[src/rtl/ifmap_stream_feeder.sv]
// Input-feature-map source: packs host bytes into 64-bit buffer words, then streams them
// to the convolution controller one word per read request.
module ifmap_stream_feeder #(
    parameter int unsigned DEPTH  = 64,
    parameter int unsigned ADDR_W = 6
) (
    input  logic              clk,
    input  logic              rst,
    input  logic              frame_start,
    input  logic [ADDR_W:0]   cfg_words,
    input  logic              wr_en,
    input  logic [7:0]        wr_byte,
    output logic              wr_ready,
    output logic              start_conv,
    input  logic              read_I,
    output logic [63:0]       Idata,
    output logic              Idata_valid,
    output logic              frame_done
);

    typedef enum logic [1:0] {StIdle, StFill, StStream, StDone} state_e;

    localparam logic [ADDR_W:0] PtrOne = (ADDR_W + 1)'(1);
    localparam logic [ADDR_W:0] DepthW = (ADDR_W + 1)'(DEPTH);

    state_e            state_q, state_d;
    logic [ADDR_W:0]   len_q, len_d;
    logic [2:0]        byte_cnt_q, byte_cnt_d;
    logic [ADDR_W:0]   wr_ptr_q, wr_ptr_d;
    logic [ADDR_W:0]   rd_ptr_q, rd_ptr_d;
    logic [55:0]       pack_q, pack_d;
    logic [63:0]       idata_q, idata_d;
    logic              idata_valid_q, idata_valid_d;

    logic [63:0]       mem_q [DEPTH];
    logic              mem_we;
    logic [63:0]       mem_wdata;
    logic [ADDR_W-1:0] mem_waddr;

    always_comb begin
        state_d       = state_q;
        len_d         = len_q;
        byte_cnt_d    = byte_cnt_q;
        wr_ptr_d      = wr_ptr_q;
        rd_ptr_d      = rd_ptr_q;
        pack_d        = pack_q;
        idata_d       = idata_q;
        idata_valid_d = 1'b0;
        mem_we        = 1'b0;
        // The eighth byte goes straight into the top lane; only bytes 0..6 are staged.
        mem_wdata     = {wr_byte, pack_q};
        mem_waddr     = wr_ptr_q[ADDR_W-1:0];

        unique case (state_q)
            StIdle: begin
                if (frame_start && (cfg_words != '0) && (cfg_words <= DepthW)) begin
                    len_d      = cfg_words;
                    byte_cnt_d = '0;
                    wr_ptr_d   = '0;
                    rd_ptr_d   = '0;
                    state_d    = StFill;
                end
            end
            StFill: begin
                if (wr_en) begin
                    if (byte_cnt_q == 3'd7) begin
                        mem_we     = 1'b1;
                        byte_cnt_d = '0;
                        wr_ptr_d   = wr_ptr_q + PtrOne;
                        if (wr_ptr_d == len_q) begin
                            state_d = StStream;
                        end
                    end else begin
                        pack_d[{byte_cnt_q, 3'b000} +: 8] = wr_byte;
                        byte_cnt_d = byte_cnt_q + 3'd1;
                    end
                end
            end
            StStream: begin
                if (read_I) begin
                    idata_d       = mem_q[rd_ptr_q[ADDR_W-1:0]];
                    idata_valid_d = 1'b1;
                    rd_ptr_d      = rd_ptr_q + PtrOne;
                    if (rd_ptr_d == len_q) begin
                        state_d = StDone;
                    end
                end
            end
            StDone: begin
                state_d = StIdle;
            end
            default: begin
                state_d = StIdle;
            end
        endcase
    end

    always_ff @(posedge clk or posedge rst) begin
        if (rst) begin
            state_q       <= StIdle;
            len_q         <= '0;
            byte_cnt_q    <= '0;
            wr_ptr_q      <= '0;
            rd_ptr_q      <= '0;
            pack_q        <= '0;
            idata_q       <= '0;
            idata_valid_q <= 1'b0;
        end else begin
            state_q       <= state_d;
            len_q         <= len_d;
            byte_cnt_q    <= byte_cnt_d;
            wr_ptr_q      <= wr_ptr_d;
            rd_ptr_q      <= rd_ptr_d;
            pack_q        <= pack_d;
            idata_q       <= idata_d;
            idata_valid_q <= idata_valid_d;
        end
    end

    // Buffer contents survive reset.
    always_ff @(posedge clk) begin
        if (mem_we) begin
            mem_q[mem_waddr] <= mem_wdata;
        end
    end

    assign wr_ready    = (state_q == StFill);
    assign start_conv  = (state_q == StStream);
    assign frame_done  = (state_q == StDone);
    assign Idata       = idata_q;
    assign Idata_valid = idata_valid_q;

endmodule
[config.mk]
export PLATFORM = ihp-sg13g2
export DESIGN_NAME = ifmap_stream_feeder
export DESIGN_NICKNAME = d
export VERILOG_FILES = /design/src/rtl/ifmap_stream_feeder.sv
export SDC_FILE = /design/constraint.sdc
export NUM_CORES = 2
export LEC_CHECK = 0
export BUFFER_PORTS_ARGS = -buffer_cell sg13g2_buf_2
export CAP_MARGIN = 20
export CORE_AREA = 20 20 822 825
export CTS_BUF_LIST = sg13g2_buf_2
export DETAILED_ROUTE_END_ITERATION = 8
export DIE_AREA = 0 0 842 845
export PLACE_DENSITY = 0.74
export SLEW_MARGIN = 10
export SYNTH_ARGS = -nofsm -noshare
export SYNTH_HDL_FRONTEND = slang
export SYNTH_SLANG_ARGS = --single-unit
export TNS_END_PERCENT = 10
[constraint.sdc]
create_clock -name clk -period 6.7 [get_ports clk]
set_input_delay 1.34 -clock clk [delete_from_list [all_inputs] [get_ports clk]]
set_output_delay 1.34 -clock clk [all_outputs]
set_load 0.02 [all_outputs]
After elaboration in Yosys (flattened, before gate mapping)

Memory sizes are Yosys's and may differ from the RTL's. A register that Yosys moved wholly into a read port is not among the register bits.
Index checks and enable logic that the tools add are counted.
W data, S select, Z words.

Word-level logic and storage cells: 66
Memories kept: 1
Memory bits (writable): 4,096
Output and inout bits: 68
Flip-flop bits (word level): 83

Memory list:

| name  | words | width | rd ports | clocked after memory_dff | write ports | RTL line | text |
|---|---|---|---|---|---|---|---|
| mem_q | 64    | 64    | 1        | 1                        | 1           | 35       | `logic [63:0] mem_q [DEPTH];` |

Magnitude comparators: 1
Shift operators: 2
Bitwise operators: 1
Equal/unequal tests: 12
Reduce and logical (&&, ||, !) cells: 13
Add/sub/neg operators: 4
Mux-type cells: 25

Operators with widths:

| cell                     | number |
|---|---|
| $bwmux W56               | 1 |
| $shift A8 B8 Y56 const A | 1 |
| $shiftx A8 B8 Y56        | 1 |
| $mux W7                  | 4 |
| $pmux W7 S2              | 2 |
| $add A7 B1 Y7 const B    | 2 |
| $eq A7 B7 Y1             | 2 |
| $mux W2                  | 6 |
| $mux W3                  | 3 |
| $reduce_and A3 Y1        | 3 |
| $ne A2 B1 Y1 const B     | 4 |
| $neg A6 Y8               | 1 |
| $pmux W2 S4              | 1 |
| $le A7 B7 Y1 const B     | 1 |
| $mux W1                  | 7 |
| $reduce_bool A7 Y1       | 1 |
| $pmux W3 S2              | 1 |
| $reduce_and A6 Y1        | 1 |
| $eq A2 B2 Y1 const B     | 2 |
| $ne A2 B2 Y1 const B     | 2 |
| $reduce_and A2 Y1        | 2 |
| $reduce_and A4 Y1        | 1 |
| $reduce_bool A2 Y1       | 2 |
| $add A3 B1 Y3 const B    | 1 |
| 5 further kinds          | 6 |

Depth between registers and ports, before layout

Word-level depth: 6
Mapped depth: 13
Depth with buffers taken out: 7

Least setup slack after synthesis

Ideal clock, no wire load.

Kind: input to register
Start: in wr_en
End: mem mem_q[4][13]
Setup time: 0.122 ns
Data arrival time: 2.599 ns
Path slack: 3.979 ns
Stages on the path: 11
Cell sequence: buf_4 -> nand4_1 -> nor2_2 -> buf_8 -> nand2_2 -> or3_1 -> buf_8 -> nor4_2 -> buf_8 -> buf_8 -> mux2_1

Cells in the longest elaborated chain, start to end: 4

Ends and longest elaborated chain:

| item                          | RTL line | text |
|---|---|---|
| start, declared               | 11       | `input logic wr_en,` |
| $mux W1                       | 65       | `if (wr_en) begin` |
| $mux W1                       | 54       | `unique case (state_q)` |
| $mux W1                       | 122      | `if (mem_we) begin` |
| $mux W1 (implied by the code) | 123      | `mem_q[mem_waddr] <= mem_wdata;` |
| end, declared                 | 35       |  |

Every way passes these cells.

==> results.sh <==
export IMPL_hold_viol=0
export IMPL_synth_seq_cells=4243
export IMPL_syn_cell_area_um2=352000
export IMPL_final_setup_skew_ns=0.0594
export IMPL_cts_max_level=8
export IMPL_syn_avg_cell_area_um2=28.0
export IMPL_core_area_um2=642000
export IMPL_slew_violations=0
export IMPL_yosys_area_top_type_share_pct=59.0
export IMPL_n_fill_cell=29800
export IMPL_final_cell_area_um2=397000
export IMPL_synth_comb_area_leader="multiplexers"
export IMPL_place_congestion=0.490
export IMPL_drt_total_wl_mm=817
export IMPL_clockRootBuffer="buf_2"
export IMPL_violations="fanout limit"
export IMPL_die_area_um2=711000
export IMPL_period_minus_slack_ns=4.49
export IMPL_tns_ns=0
export IMPL_route_detailed_drc=0
export IMPL_yosysUniqueCellTypes=33
export IMPL_clock_sinks=4243
export IMPL_synth_compound_area_share_pct=1.92
export IMPL_relSlewSlack_pct=28.6
export IMPL_cap_violations=0
export IMPL_synth_xor_area_share_pct=0.0330
export IMPL_ys_top_cells_by_count="mux2_1 (4,500), dfrbpq_1 (4,243), mux4_1 (897)"
export IMPL_drive_gt1_share_pct=8.14
export IMPL_power_switching_mw=10.8
export IMPL_tritoncts="built"
export IMPL_hp_class="flip-flop to flip-flop"
export IMPL_grt_overflow=0
export IMPL_synth_main_ff_cell="dfrbpq_1"
export IMPL_crit_path_start_kind="flip-flop"
export IMPL_crit_top_cell="buf_1"
export IMPL_crit_chain="inv_1 > buf_1 > nor2_1 > buf_1 > buf_1 > buf_1 > nand2_1 > nand4_1 > nand4_1 > o21ai_1"
export IMPL_start_util_pct=54.8
export IMPL_cts_resized=0
export IMPL_outcome="complete, but fails checks"
export IMPL_nets=18500
export IMPL_combPwrFrac_pct=10.0
export IMPL_grt_pass1_wl_mm=1140
export IMPL_drv_fanout=8
export IMPL_utilization_pct=61.8
export IMPL_die_width_um=842
export IMPL_vias=120000
export IMPL_worstPathMaxFanout=24
export IMPL_synthMuxAreaShare_pct=32.9
export IMPL_placed_area_um2=382000
export IMPL_drt_vias_per_instance=6.28
export IMPL_cts_buffer_depth=5
export IMPL_yosysWarningCount=1
export IMPL_yosysSeqAreaShare_pct=59.0
export IMPL_ant_nets=0
export IMPL_cp_slowest_cell="nor2_1"
export IMPL_worstMarginPinSlew_ns=1.79
export IMPL_cts_hold_buf=0
export IMPL_grt_setup_unrepaired="false"
export IMPL_worstPathArrival_ns=5.50
export IMPL_insertion_delay_ns=1.20
export IMPL_grt_usage_pct=14.3
export IMPL_synth_most_common_cell="mux2_1"
export IMPL_seqPwrFrac_pct=69.7
export IMPL_wire_per_inst_um=42.9
export IMPL_cts_made_buffers=1314
export IMPL_setup_viol=0
export IMPL_critPathRequiredTime_ns=7.71
export IMPL_max_stage_delay_ns=1.34
export IMPL_row_count=212
export IMPL_syn_inst=12600
export IMPL_cts_setup_buffers=0
export IMPL_ir_drop_v=0.00354
export IMPL_dpl_hpwl_mm=605
export IMPL_power_density_nw_per_um2=135
export IMPL_synth_simple_area_share_pct=1.96
export IMPL_yosysTopAreaCell="dfrbpq_1"
export IMPL_hold_worst_slack_ns=0.289
export IMPL_path_clk_slew_ns=0.06
export IMPL_antenna_found_initial=19
export IMPL_grt_max_degree=17
export IMPL_p_int_mw=43.0
export IMPL_tapCellCount=0
export IMPL_max_freq_ghz=0.223
export IMPL_p_total_mw=53.8
export IMPL_grt_pass1_vias=126000
export IMPL_regArea_um2=208000
export IMPL_timing_worst_setup_path_type="flip-flop to flip-flop"
export IMPL_io_buffers=87
export IMPL_drtIter0Drc=7513
export IMPL_die_h_um=845
export IMPL_synth_area_top_cells="dfrbpq_1 (59%), mux2_1 (23%), mux4_1 (9.7%), buf_1 (1.6%), buf_4 (0.99%)"
export IMPL_p_clk_share_pct=20.3
export IMPL_p_leak_nw=17400
export IMPL_sw_frac_of_total_pct=20.0
export IMPL_io_pins=88
export IMPL_syn_to_final_growth_pct=12.8
export IMPL_multi_input_area_um2=130000
export IMPL_critPathCaptureType="flip-flop"
export IMPL_period_share_pct=67.0
export IMPL_dr_pass1_iters=5
## power groups by stage
stage | Clock (mW) | Combinational [mW] | Sequential (mW)
4_1_cts | 10.6 | 5.27 | 37.5
2_1_floorplan | 0 | 3.85 | 37.7
5_1_grt | 11.8 | 5.84 | 37.6
3_3_place_gp | 0 | 5.18 | 38.1
3_5_place_dp | 0 | 5.23 | 38.1
6_report | 10.9 | 5.38 | 37.5
## registers in the layout, summed over array words and instances (netlist names)
register     flops
Idata           64
Idata_valid      1
byte_cnt_q       3
len_q            7
mem_q         4096
pack_q          56
rd_ptr_q         7
state_q          2
wr_ptr_q         7
## cells by family (layout without fill, tap and decap cells)
kind of cell           after synthesis  in the layout
buffers and inverters             1481           3839
multiplexers                      5397           5397
AO/OA/AOI/OAI                      613            613
other                                1           4118
flip-flops                        4243           4243
XOR/XNOR                             8              8
AND/OR/NAND/NOR                    815            815
## final cells by class
type                    instances  area share, %
inverters                      28         0.0384
flip-flops and latches       4243           52.3
multi-input cells            6833           32.6
tie cells                    4096           7.49
diodes                         22         0.0302
clock inverters               482          0.677
clock buffers                1349           3.08
repair buffers               1980           3.70
## worst paths after layout
path | from | cells past startpoint | slack [ns] | to
worst max-delay path | rd_ptr_q[3] | 10 | 2.21 | Idata[43]
worst min-delay path | Idata[15] | 2 | 0.29 | Idata[15]
worst max register to register | rd_ptr_q[3] | 10 | 2.21 | Idata[43]
worst min register to register | Idata[15] | 2 | 0.29 | Idata[15]
max in group asynchronous | rst | 6 | 4.36 | Idata[45]
min in group asynchronous | rst | 2 | 0.64 | len_q[2]
## layout by cell type (no fill, tap or decap), types with 182 or more instances in the layout
cell type,instances
mux2_1,4500
dfrbpq_1,4243
tiehi,4096
buf_1,1835
buf_2,1486
mux4_1,897
inv_1,479
nand2_1,296
a22oi_1,248
o21ai_1,182
## critical path, delay by kind of cell, from the launching register on
family | cells | cell delay, ns
flip-flops | 1 | 0.39
AND/OR/NAND/NOR | 4 | 1.97
AO/OA/AOI/OAI | 1 | 0.17
buffers and inverters | 5 | 1.77
## through the flow
stage	worst slack [ns]	instances
floorplan	2.65	16700
global placement	2.14	17200
detailed placement	2.30	17200
CTS	2.27	19000
global route	1.87	19000
finish	2.21	19000
## layer usage
metal	global-route usage (%)	vias up	wire, um
Metal1	-	58700	-
Metal2	32.3	57800	401000
Metal3	24.5	2970	380000
Metal4	0.949	127	34300
Metal5	0.0955	-	2000
Note: power is estimated with default switching activity, not from simulation.
